File: src/rtl/code_event_logger_pkg.sv
// Purpose: shared code constants and classification helper for the
//          pattern-detector event logger.
// Contents:
//   CODE_IDLE, CODE_P1, CODE_P2, CODE_P3, CODE_P7 : detector code values
//   is_legal_code(code)                          : 1 for codes that are logged
package fsm_pkg;

  localparam logic [2:0] CODE_IDLE = 3'b000;
  localparam logic [2:0] CODE_P1   = 3'b001;
  localparam logic [2:0] CODE_P2   = 3'b010;
  localparam logic [2:0] CODE_P3   = 3'b011;
  localparam logic [2:0] CODE_P7   = 3'b111;

  function automatic logic is_legal_code(input logic [2:0] code);
    return (code == CODE_P1) || (code == CODE_P2) ||
           (code == CODE_P3) || (code == CODE_P7);
  endfunction

endpackage

File: src/rtl/code_event_logger_fifo.sv
// Purpose: first-word-fall-through FIFO. The head entry is visible on dout
//          whenever the FIFO is non-empty; dout is forced to 0 when empty.
// Ports:
//   Clk, Rst_n : clock, asynchronous active-low reset (clears pointers/level)
//   push, din  : write request and data; accepted when not full, or when full
//                and a pop happens in the same cycle
//   pop        : advance head; ignored while empty
//   dout       : head entry (0 when empty)
//   full/empty : occupancy flags
//   level      : current occupancy, 0..DEPTH
module sync_fifo #(
  parameter int WIDTH = 19,
  parameter int DEPTH = 8,
  localparam int PTR_W = $clog2(DEPTH)
) (
  input  logic             Clk,
  input  logic             Rst_n,
  input  logic             push,
  input  logic [WIDTH-1:0] din,
  input  logic             pop,
  output logic [WIDTH-1:0] dout,
  output logic             full,
  output logic             empty,
  output logic [PTR_W:0]   level
);

  localparam logic [PTR_W:0] FULL_LVL = DEPTH[PTR_W:0];

  logic [WIDTH-1:0] mem [DEPTH];
  logic [PTR_W-1:0] wr_ptr;
  logic [PTR_W-1:0] rd_ptr;
  logic             do_push;
  logic             do_pop;

  assign full    = (level == FULL_LVL);
  assign empty   = (level == '0);
  assign do_pop  = pop && !empty;
  // A full FIFO still takes a write when the head leaves in the same cycle.
  assign do_push = push && (!full || do_pop);

  always_ff @(posedge Clk or negedge Rst_n) begin
    if (!Rst_n) begin
      wr_ptr <= '0;
      rd_ptr <= '0;
      level  <= '0;
    end else begin
      if (do_push) wr_ptr <= wr_ptr + PTR_W'(1);
      if (do_pop)  rd_ptr <= rd_ptr + PTR_W'(1);
      case ({do_push, do_pop})
        2'b10:   level <= level + 1'b1;
        2'b01:   level <= level - 1'b1;
        default: level <= level;
      endcase
    end
  end

  // Storage needs no reset: the level gate below hides stale contents.
  always_ff @(posedge Clk) begin
    if (do_push) mem[wr_ptr] <= din;
  end

  assign dout = empty ? '0 : mem[rd_ptr];

endmodule

File: src/rtl/code_event_logger.sv
// Purpose: samples the detector's 3-bit code every clock, timestamps each
//          legal non-zero code into a FWFT FIFO, keeps saturating per-code
//          counters and sticky overflow/illegal flags.
// Ports:
//   Clk, Rst_n           : clock, asynchronous active-low reset
//   code                 : detector output, sampled every cycle
//   clr                  : synchronous clear of counters and sticky flags
//   out_valid/out_ready  : drain handshake for the FIFO head
//   out_code, out_ts     : head entry (0 when empty)
//   cnt_p1..cnt_p7       : saturating event counts for codes 001/010/011/111
//   overflow             : sticky, legal event dropped on a full FIFO
//   illegal              : sticky, code 100/101/110 seen
//   level                : FIFO occupancy
module code_event_logger
  import fsm_pkg::*;
#(
  parameter int DEPTH = 8,
  parameter int TS_W  = 16,
  parameter int CNT_W = 8,
  localparam int LVL_W = $clog2(DEPTH) + 1
) (
  input  logic             Clk,
  input  logic             Rst_n,
  input  logic [2:0]       code,
  input  logic             clr,
  output logic             out_valid,
  input  logic             out_ready,
  output logic [2:0]       out_code,
  output logic [TS_W-1:0]  out_ts,
  output logic [CNT_W-1:0] cnt_p1,
  output logic [CNT_W-1:0] cnt_p2,
  output logic [CNT_W-1:0] cnt_p3,
  output logic [CNT_W-1:0] cnt_p7,
  output logic             overflow,
  output logic             illegal,
  output logic [LVL_W-1:0] level
);

  // Handshake: the head entry transfers on any rising edge where
  // out_valid && out_ready are both 1. out_valid never depends on out_ready,
  // and out_ready while empty is ignored.

  logic [TS_W-1:0]           ts;
  logic                      legal;
  logic                      bad_code;
  logic                      pop;
  logic                      full;
  logic                      empty;
  logic                      dropped;
  logic [3:0]                hit;
  logic [3:0][CNT_W-1:0]     cnt;

  assign legal    = is_legal_code(code);
  assign bad_code = (code != CODE_IDLE) && !legal;
  assign out_valid = !empty;
  assign pop      = out_valid && out_ready;
  assign dropped  = legal && full && !pop;

  // Each legal code hits exactly one counter, dropped events included.
  assign hit = {code == CODE_P7, code == CODE_P3, code == CODE_P2, code == CODE_P1};

  sync_fifo #(
    .WIDTH (3 + TS_W),
    .DEPTH (DEPTH)
  ) u_fifo (
    .Clk   (Clk),
    .Rst_n (Rst_n),
    .push  (legal),
    .din   ({code, ts}),
    .pop   (pop),
    .dout  ({out_code, out_ts}),
    .full  (full),
    .empty (empty),
    .level (level)
  );

  always_ff @(posedge Clk or negedge Rst_n) begin
    if (!Rst_n) ts <= '0;
    else        ts <= ts + TS_W'(1);
  end

  // clr takes priority over any same-cycle increment or flag set.
  always_ff @(posedge Clk or negedge Rst_n) begin
    if (!Rst_n) begin
      cnt      <= '0;
      overflow <= 1'b0;
      illegal  <= 1'b0;
    end else if (clr) begin
      cnt      <= '0;
      overflow <= 1'b0;
      illegal  <= 1'b0;
    end else begin
      for (int i = 0; i < 4; i++) begin
        if (hit[i] && (cnt[i] != '1)) cnt[i] <= cnt[i] + CNT_W'(1);
      end
      if (dropped)  overflow <= 1'b1;
      if (bad_code) illegal  <= 1'b1;
    end
  end

  assign cnt_p1 = cnt[0];
  assign cnt_p2 = cnt[1];
  assign cnt_p3 = cnt[2];
  assign cnt_p7 = cnt[3];

endmodule

File: config.mk
export PLATFORM = asap7
export DESIGN_NAME = code_event_logger
export DESIGN_NICKNAME = d
export VERILOG_FILES = /design/src/rtl/code_event_logger_pkg.sv /design/src/rtl/code_event_logger_fifo.sv /design/src/rtl/code_event_logger.sv
export SDC_FILE = /design/constraint.sdc
export NUM_CORES = 1
export LEC_CHECK = 0
export ABC_CLOCK_PERIOD_IN_PS = 460
export BUFFER_PORTS_ARGS = -buffer_cell BUFx4_ASAP7_75t_R
export CAP_MARGIN = 20
export CORE_ASPECT_RATIO = 0.7
export CORE_MARGIN = 1
export CORE_UTILIZATION = 30
export CORNER = BC
export DETAILED_ROUTE_END_ITERATION = 8
export GPL_ROUTABILITY_DRIVEN = 0
export HOLD_SLACK_MARGIN = 5.0
export PLACE_DENSITY = 0.5
export SLEW_MARGIN = 20
export SYNTH_ARGS = -nofsm -noshare
export SYNTH_HDL_FRONTEND = slang
export SYNTH_SLANG_ARGS = --single-unit
File: constraint.sdc
# times in ps, capacitances in fF
create_clock -name Clk -period 460 [get_ports Clk]
set_clock_uncertainty 20 [all_clocks]
set_input_delay 23 -clock Clk [delete_from_list [all_inputs] [get_ports Clk]]
set_output_delay 23 -clock Clk [all_outputs]
set_load 0.5 [all_outputs]
==> flow_summary.yaml, run 1 <==
status:
  status: "completed"
synthesis:
  ys_types: 29
  yosysSeqAreaShare: 0.449
  syn_inst: 1127
  syn_avg_cell_area_um2: 0.133
  yosysWarnings: 1
  synth_area_um2: 150
  ys_seq_elements: 212
power_and_ir_drop:
  p_leak_uw: 0.0968
  power_density_nw_per_um2: 20300
  ir_drop_v: 0.00468
  power.total_uw: 3350
worst_hold_path:
  whs_path_depth: 6
  min_path_type: "in -> reg"
  hold_end: "u_fifo.level[1]$_DFFE_PN0P_"
  hp-start: "out_ready"
timing:
  rsz0062_at_grt: "false"
  period_share: 0.823
  slew_violations: 0
  slew_headroom: 0.415
  worst_slack_ps: 81.5
  setup_viol: 0
  worst_slew_pin_slew_ps: 187
  final.min_clock_period_ps: 378
  whs_ps: 10.1
  hold_viol: 0
  fmax_mhz: 2640
  fin_tns_setup_ps: 0
clock_tree:
  cts-root-buf: "BUFx8"
  cts.clk_slew.worst_paths_ps: 16
  cts_buffers: 13
  htree_num_levels: 1
  cts_setup_buffers: 0
  insertion_delay_ps: 62
  cts_hold_buf: 23
  cts.path.max_buffers: 3
  tritoncts: "built"
  ctsResizeCount: 0
  cts_sinks: 212
worst_setup_path:
  reg2reg_depth: 6
  rrSetupSlack_ps: 142
  timing.rr.end: "u_fifo.mem[5][7]$_DFFE_PP_"
  worst_path_max_delay_cell: "DFFASRHQNx1"
  path_cells: "BUFx6f -> NAND2x1 -> OA211x2 -> OR3x1 -> AND3x1 -> BUFx4"
  path_class: "reg -> out"
  r2r_start: "u_fifo.level[0]$_DFFE_PN0P_"
  arrival_ps: 335
  critPathLaunchType: "flop"
  critical_path.top_delay_family: "flip-flops"
  crit_required_ps: 417
  crit_fanout: 80
  end_kind: "primary output"
  max_stage_delay_ps: 86
  crit_buf_inv: 2
detailed_routing:
  drc: 0
  drtAntennaViolNets: 0
  dr.pass1.iters: 4
  drt_iter0_markers: 224
  via_count: 9893
  vias_per_cell: 7.11
  drt-total-wl_mm: 3.32
  post_drt_wl_per_cell_um: 2.39
floorplan:
  ios: 65
  start_util: 0.306
  dieArea_um2: 593
  die_w_um: 28.7
  die_h_um: 20.7
  row_count: 68
  coreArea_um2: 489
placed_design:
  place_ws_ps: 146
  dp.cells: 1342
  portBuffers: 64
  hpwl_mm: 2.07
grt:
  grt_use_total: 0.0662
  grt_pass1_wl_mm: 5.02
  grt-ovfl-total: 0
  grt_pass1_vias: 8811
  grt_max_degree: 81
layout:
  nNetsFinal: 1222
  fin_cells: 1391
  antennaDiodeCount: 0
  final_cell_mix: "DFFHQNx1 (152), NAND2x1 (148), INVx1 (129), AND2x2 (99), OA211x2 (78)"
  mostFrequentLayoutCell: "DFFHQNx1"
  area.growth.synth_to_final_pct: 10.3
  final_layout_size_suffix_gt1_frac: 0.330
run:
  cap_violations: 0
## worst reg2reg max path, stage delays in order (launching register included)
cell	delay, ps
DFFASRHQNx1	53
INVx1	19
OR5x1	56
AND5x1	74
BUFx3	49
NAND2x1	20
OA21x2	18
## flip-flops by register name (all words and copies together), names as in the netlist
signal         cells
u_fifo.level       4
illegal            1
cnt_p7             8
u_fifo.wr_ptr      3
ts                16
cnt_p2             8
u_fifo.rd_ptr      3
overflow           1
cnt_p3             8
cnt_p1             8
u_fifo.mem       152
## worst max path at each step
stage,endpoint,slack [ps],start,cells after the start
floorplan,ts[15]$_DFF_PN0_,201,ts[4]$_DFF_PN0_,6
global placement,u_fifo.mem[5][0]$_DFFE_PP_,149,u_fifo.level[0]$_DFFE_PN0P_,6
detailed placement,u_fifo.mem[5][0]$_DFFE_PP_,146,u_fifo.level[0]$_DFFE_PN0P_,6
CTS,out_ts[12],97,u_fifo.rd_ptr[0]$_DFFE_PN0P_,6
global route,out_ts[11],73,u_fifo.rd_ptr[0]$_DFFE_PN0P_,6
finish,out_ts[3],82,u_fifo.rd_ptr[0]$_DFFE_PN0P_,6
## area by class of cell
cell class,count,area (um^2)
inverters,129,5.64
flip-flops and latches,212,67.1
fillers,2322,324
tie cells,60,2.62
repair buffers,101,9.91
clock inverters,3,0.262
clock buffers,18,4.23
multi-input cells,697,70.2
well taps,171,4.99
## logic make-up after synthesis
kind of cell,share of synthesized area
AOI/OAI and AO/OA,0.192
and+or+nand+nor,0.242
adders and majority gates,0.00312
DFF,0.449
xor gates and xnor gates,0.0322
buffers and inverters,0.0813
other,0.000293
## metal layers
layer  up-vias  track usage  routed length, um
M1        3806            -                  -
M2        5597        0.172               1530
M3         403        0.124               1510
M4          87       0.0150                200
M5           0       0.0117                 78
M6           0            0                  0
M7           -            0                  0
## synth_stat cells
master       instances  area, um^2
AND2x2              99        8.66
AND3x1              37        3.24
AND4x1               7       0.714
AND5x1               5       0.583
AO21x1              37        3.24
AOI211x1             2       0.350
AOI21x1             69        8.05
BUFx2               85        6.20
BUFx3                2       0.175
BUFx6f               1       0.146
DFFASRHQNx1         60        22.7
DFFHQNx1           152        44.3
FAx1                 1       0.204
INVx1              129        5.64
MAJx2                2       0.262
NAND2x1            148        12.9
NAND3x1              2       0.321
NOR2x1              22        1.92
NOR3x1               3       0.481
OA211x2             78        9.10
OA21x2              67        6.84
OAI21x1             10        1.17
OR2x2                4       0.350
OR3x1               48        4.20
OR4x1               15        1.53
OR5x1               11        1.28
TIEHIx1              1      0.0437
XNOR2x2             19        3.05
XOR2x2              11        1.76
## stage by stage
stage | utilization | instance area, um^2
2_1_floorplan | - | 152
3_3_place_gp | 0.323 | 158
3_5_place_dp | 0.323 | 158
4_1_cts | 0.336 | 164
5_1_grt | 0.338 | 165
6_report | 0.338 | 165
## report_power, final
group          internal [uW]  switching (uW)  leakage (uW)
sequential              1140             189        0.0290
combinational            837             680        0.0636
clock                    254             252       0.00427
total                   2230            1120        0.0968
No activity file was read; power rests on OpenSTA's default activity.
==> run 2: changes to the inputs <==
--- a/config.mk
+++ b/config.mk
@@ -5,7 +5,7 @@
 export SDC_FILE = /design/constraint.sdc
 export NUM_CORES = 1
 export LEC_CHECK = 0
-export ABC_CLOCK_PERIOD_IN_PS = 460
+export ABC_CLOCK_PERIOD_IN_PS = 325
 export BUFFER_PORTS_ARGS = -buffer_cell BUFx4_ASAP7_75t_R
 export CAP_MARGIN = 20
 export CORE_ASPECT_RATIO = 0.7
@@ -15,7 +15,7 @@
 export DETAILED_ROUTE_END_ITERATION = 8
 export GPL_ROUTABILITY_DRIVEN = 0
 export HOLD_SLACK_MARGIN = 5.0
-export PLACE_DENSITY = 0.5
+export PLACE_DENSITY = 0.52
 export SLEW_MARGIN = 20
 export SYNTH_ARGS = -nofsm -noshare
 export SYNTH_HDL_FRONTEND = slang
==> constraint.sdc (replaced) <==
# times in ps, capacitances in fF
create_clock -name Clk -period 325 [get_ports Clk]
set_clock_uncertainty 20 [all_clocks]
set_input_delay 16.25 -clock Clk [delete_from_list [all_inputs] [get_ports Clk]]
set_output_delay 16.25 -clock Clk [all_outputs]
set_load 0.5 [all_outputs]
==> flow_summary.yaml, run 2 (same netlist as run 1, synthesis figures left out) <==
layout:
  top_regs: "u_fifo.mem (152), ts (16)"
  mostFrequentLayoutCell: "DFFHQNx1"
  final_util: 0.344
  nNetsFinal: 1249
  largest_reg_flops: 152
  regArea_um2: 67.1
  multi_input_area_um2: 70.3
  antennaDiodeCount: 0
  final_layout_size_suffix_gt1_frac: 0.345
  area.growth.synth_to_final_pct: 12.4
  final_cell_area_um2: 168
  nFillCells: 2386
  final_cell_mix: "DFFHQNx1 (152), NAND2x1 (147), INVx1 (130), AND2x2 (99), OA211x2 (78)"
  top_register: "u_fifo.mem"
timing:
  fin_tns_setup_ps: 0
  hold_viol: 0
  worst_slew_pin_slew_ps: 153
  whs_ps: 4.76
  rsz0062_at_grt: "false"
  setup_viol: 0
  final.min_clock_period_ps: 316
  slew_violations: 0
  period_share: 0.972
  slew_headroom: 0.522
  fmax_mhz: 3170
detailed_routing:
  drc: 0
  vias_per_cell: 7.00
  wl_m2_mm: 1.51
  drtAntennaViolNets: 0
  post_drt_wl_per_cell_um: 2.33
  dr_wl_m4_um: 164
  drt_iter0_markers: 130
  via_count: 9930
  dr.pass1.iters: 3
  wl_m3_mm: 1.55
  drt-total-wl_mm: 3.31
grt:
  grt_use_total: 0.0658
  grt_max_degree: 61
  grt_pass1_vias: 8698
  grt-ovfl-total: 0
  grt_pass1_wl_mm: 4.96
worst_setup_path:
  crit_required_ps: 289
  critPathLaunchType: "flop"
  timing.rr.end: "u_fifo.mem[1][17]$_DFFE_PP_"
  max_stage_delay_ps: 39
  worst_path_max_delay_cell: "DFFASRHQNx1"
  rrSetupSlack_ps: 46
  reg2reg_depth: 6
  path_class: "reg -> out"
  critical_path.top_delay_family: "buffers and inverters"
  path_cells: "BUFx3 -> BUFx6f -> NAND2x1 -> OA211x2 -> OR3x1 -> AND3x1 -> BUFx4"
  r2r_start: "u_fifo.level[0]$_DFFE_PN0P_"
  end_kind: "primary output"
  arrival_ps: 280
  crit_fanout: 59
  crit_buf_inv: 3
run:
  cap_violations: 0
floorplan:
  die_h_um: 20.7
  start_util: 0.306
  dieArea_um2: 593
  die_w_um: 28.7
  ios: 65
  coreArea_um2: 489
  row_count: 68
clock_tree:
  cts_buffers: 13
  htree_num_levels: 1
  cts.clk_slew.worst_paths_ps: 20
  cts_sinks: 212
  tritoncts: "built"
  cts_setup_buffers: 0
  cts.path.max_buffers: 3
  insertion_delay_ps: 65
  cts-root-buf: "BUFx8"
power_and_ir_drop:
  p_leak_uw: 0.101
  ir_drop_v: 0.00573
  power_density_nw_per_um2: 28400
  power.total_uw: 4770
worst_hold_path:
  whs_path_depth: 5
  hp-start: "code[0]"
  min_path_type: "in -> reg"
  hold_end: "u_fifo.mem[5][16]$_DFFE_PP_"
status:
  status: "completed"
placed_design:
  placed_cell_area_um2: 160
  portBuffers: 64
  hpwl_mm: 2.06
[run 2: area by class of cell]
| cell class | count | share of cell area |
|---|---|---|
| clock buffers | 19 | 0.0266 |
| clock inverters | 3 | 0.00156 |
| inverters | 129 | 0.0336 |
| multi-input cells | 697 | 0.418 |
| flip-flops and latches | 212 | 0.399 |
| well taps | 171 | 0.0297 |
| tie cells | 60 | 0.0156 |
| repair buffers | 128 | 0.0754 |
[run 2: worst max path at each step]
stage	startpoint	endpoint	slack, ps	depth (start not counted)
after floorplan	ts[4]$_DFF_PN0_	ts[15]$_DFF_PN0_	66	6
after global placement	u_fifo.level[0]$_DFFE_PN0P_	u_fifo.mem[2][16]$_DFFE_PP_	52	6
after detailed placement	u_fifo.level[0]$_DFFE_PN0P_	u_fifo.mem[2][18]$_DFFE_PP_	48	6
after CTS	u_fifo.level[2]$_DFFE_PN0P_	out_code[2]	8	4
after global routing	u_fifo.rd_ptr[0]$_DFFE_PN0P_	out_ts[4]	0.7	7
final	u_fifo.rd_ptr[0]$_DFFE_PN0P_	out_ts[4]	9	7
[run 2: worst register-to-register path: cells and delay by family (launching register included)]
family | cells | stage delay, ps
AND/OR/NAND/NOR | 3 | 131
buffers and inverters | 2 | 57
flip-flops | 1 | 53
AO/OA/AOI/OAI | 1 | 16
[run 2: timing repair]
item                                    4_1_cts  5_1_grt
endpoints found under the setup margin        0        2
endpoints found under the hold margin       105       15
hold buffers                                 28        3
gates resized for setup                       0        1
[run 2: report_power, final]
part,switching (uW),internal [uW]
clock,356,380
combinational,974,1190
sequential,257,1610
total,1590,3190
[run 2: through the flow]
stage,setup slack [ps],std cells
2_1_floorplan,66.3,1186
3_3_place_gp,51.5,1364
3_5_place_dp,47.8,1364
5_1_grt,0.703,1419
4_1_cts,8.16,1414
6_report,9.09,1419
[run 2: per-layer routing]
layer | part of all wire | global-route usage | up-vias
M7 | 0 | 0 | -
M1 | - | - | 3861
M3 | 0.47 | 0.129 | 337
M2 | 0.46 | 0.166 | 5645
M4 | 0.050 | 0.0130 | 87
M5 | 0.023 | 0.0114 | 0
M6 | 0 | 0 | 0
==> run 3: changes to the inputs <==
--- a/config.mk
+++ b/config.mk
@@ -10,12 +10,13 @@
 export CAP_MARGIN = 20
 export CORE_ASPECT_RATIO = 0.7
 export CORE_MARGIN = 1
-export CORE_UTILIZATION = 30
+export CORE_UTILIZATION = 55
 export CORNER = BC
 export DETAILED_ROUTE_END_ITERATION = 8
 export GPL_ROUTABILITY_DRIVEN = 0
 export HOLD_SLACK_MARGIN = 5.0
-export PLACE_DENSITY = 0.52
+export PLACE_DENSITY = 0.81
+export SETUP_SLACK_MARGIN = 15.0
 export SLEW_MARGIN = 20
 export SYNTH_ARGS = -nofsm -noshare
 export SYNTH_HDL_FRONTEND = slang
==> flow_summary.yaml, run 3 (same netlist as run 1, synthesis figures left out) <==
status:
  status: "completed"
layout:
  final_layout_size_suffix_gt1_frac: 0.367
  multi_input_area_um2: 70.9
  regArea_um2: 67.1
  fin_cells: 1373
  nNetsFinal: 1263
  mostFrequentLayoutCell: "DFFHQNx1"
  top_regs: "u_fifo.mem (152), ts (16)"
  nFillCells: 1332
  largest_reg_flops: 152
  top_register: "u_fifo.mem"
  antennaDiodeCount: 0
  area.growth.synth_to_final_pct: 12.5
  final_cell_mix: "DFFHQNx1 (152), NAND2x1 (137), INVx1 (128), AND2x2 (99), OA211x2 (78)"
power_and_ir_drop:
  power.share.clock: 0.172
  p_comb_frac: 0.445
  seqPwrFrac: 0.384
  power_density_nw_per_um2: 29200
  intPower_uw: 3320
  ir_drop_v: 0.00834
  p_switching_uw: 1600
  switching_share: 0.326
  p_leak_uw: 0.102
detailed_routing:
  vias_per_cell: 7.51
  via_count: 10300
  dr.pass1.iters: 3
  drt_iter0_markers: 198
  drt-total-wl_mm: 2.94
  drc: 0
  drtAntennaViolNets: 0
  post_drt_wl_per_cell_um: 2.14
timing:
  worst_slew_pin_slew_ps: 214
  hold_viol: 0
  slew_headroom: 0.333
  slew_violations: 0
  fmax_mhz: 3100
  fin_tns_setup_ps: 0
  period_share: 0.994
  final.min_clock_period_ps: 323
  rsz0062_at_grt: "true"
  setup_viol: 0
worst_setup_path:
  path_cells: "BUFx6f -> BUFx6f -> BUFx16f -> NAND2x1 -> OA211x2 -> OR3x1 -> AND3x1 -> BUFx4"
  path_common_cell: "BUFx6f"
  reg2reg_depth: 5
  path_class: "reg -> out"
  crit_fanout: 33
  crit_required_ps: 289
  max_stage_delay_ps: 43
  critical_path_depth: 8
  r2r_start: "u_fifo.level[0]$_DFFE_PN0P_"
  crit_path_end: "out_ts[11]"
  end_kind: "primary output"
  critical_path.top_delay_family: "buffers and inverters"
  rrSetupSlack_ps: 41
  arrival_ps: 287
  crit_buf_inv: 4
  critPathLaunchType: "flop"
  worst_path_max_delay_cell: "DFFASRHQNx1"
  timing.rr.end: "u_fifo.mem[2][1]$_DFFE_PP_"
  critPathLaunch: "u_fifo.rd_ptr[0]$_DFFE_PN0P_"
placed_design:
  portBuffers: 64
  dp.cells: 1289
  hpwl_mm: 1.83
floorplan:
  row_count: 50
  die_h_um: 15.8
  die_w_um: 21.7
  coreArea_um2: 265
  dieArea_um2: 343
  ios: 65
  start_util: 0.563
clock_tree:
  htree_num_levels: 1
  tritoncts: "built"
  cts.path.max_buffers: 3
  cts.clk_slew.worst_paths_ps: 13
  cts_sinks: 212
  cts_buffers: 24
  cts-root-buf: "BUFx4"
  insertion_delay_ps: 72
worst_hold_path:
  hp-start: "code[0]"
  min_path_type: "in -> reg"
grt:
  m4_usage: 0.0242
  grt_use_total: 0.100
  gr-usage-m2: 0.260
  top_usage_layer: "M2"
  grt_max_degree: 70
  grt_pass1_wl_mm: 4.52
  grt_use_m3: 0.187
  grt_pass1_vias: 9024
  grt-ovfl-total: 0
run:
  cap_violations: 0
## run 3: cell types whose count changed in the layout (fill, tap and decap cells not counted), moves of 2 or more
| cell | delta |
|---|---|
| BUFx4f | +12 |
| BUFx6f | -5 |
| BUFx8 | +21 |
| INVx1 | -2 |
| NAND2x1 | -10 |
| BUFx16f | -11 |
| NAND2x2 | +10 |
| BUFx2 | +7 |
| BUFx12 | +2 |
## run 3: cell type report
class                   count  area share
multi-input cells         697       0.421
repair buffers            131      0.0747
flip-flops and latches    212       0.399
inverters                 129      0.0336
clock buffers              43      0.0382
tie cells                  60      0.0156
clock inverters             1    0.000693
well taps                 100      0.0173
## run 3: what timing repair did
| action | CTS | global route |
|---|---|---|
| cloned | 0 | 2 |
| hold endpoints to repair | 117 | 0 |
| hold buffers | 36 | 0 |
| gates resized for setup | 2 | 27 |
| pin swaps | 0 | 23 |
| setup buffers | 0 | 2 |
| setup endpoints to repair | 12 | 19 |
## run 3: layer usage
layer	up-vias	routed length, um
M4	96	380
M5	0	96
M3	675	1310
M7	-	0
M6	0	0
M1	3900	-
M2	5647	1150
## run 3: power groups by stage
stage / sequential, uW / clock, uW / combinational [uW]
final: 1890 / 846 / 2190
after global routing: 1910 / 881 / 2280
after floorplan: 1860 / 0 / 1740
after global placement: 1900 / 0 / 2080
after CTS: 1880 / 849 / 2120
after detailed placement: 1910 / 0 / 2100
## run 3: stage by stage
step / hold slack (ps) / util / power [uW] / setup slack [ps] / instance area (um^2)
2_1_floorplan: -20.7 / - / 3610 / 66.3 / 152
3_5_place_dp: 13.8 / 0.594 / 4000 / 50.3 / 158
6_report: 9.90 / 0.634 / 4920 / 2.09 / 168
4_1_cts: 5.80 / 0.629 / 4850 / 11.3 / 167
3_3_place_gp: 13.9 / 0.594 / 3980 / 53.9 / 158
5_1_grt: 7.31 / 0.634 / 5070 / 7.11 / 168
## run 3: tightest hold or removal path, stage by stage
cell,delay [ps]
BUFx2,11
BUFx2,12
BUFx2,12
BUFx4,18
BUFx2,22
AO21x1,19
## run 3: worst min-delay path by stage
stage | slack [ps] | to | cells after the start
floorplan | -21 | cnt_p1[0]$_DFFE_PN0P_ | 0
global route | 7 | u_fifo.mem[5][16]$_DFFE_PP_ | 6
CTS | 6 | u_fifo.mem[5][16]$_DFFE_PP_ | 6
detailed placement | 14 | cnt_p2[7]$_DFFE_PN0P_ | 2
finish | 10 | u_fifo.mem[5][16]$_DFFE_PP_ | 6
global placement | 14 | cnt_p7[7]$_DFFE_PN0P_ | 2
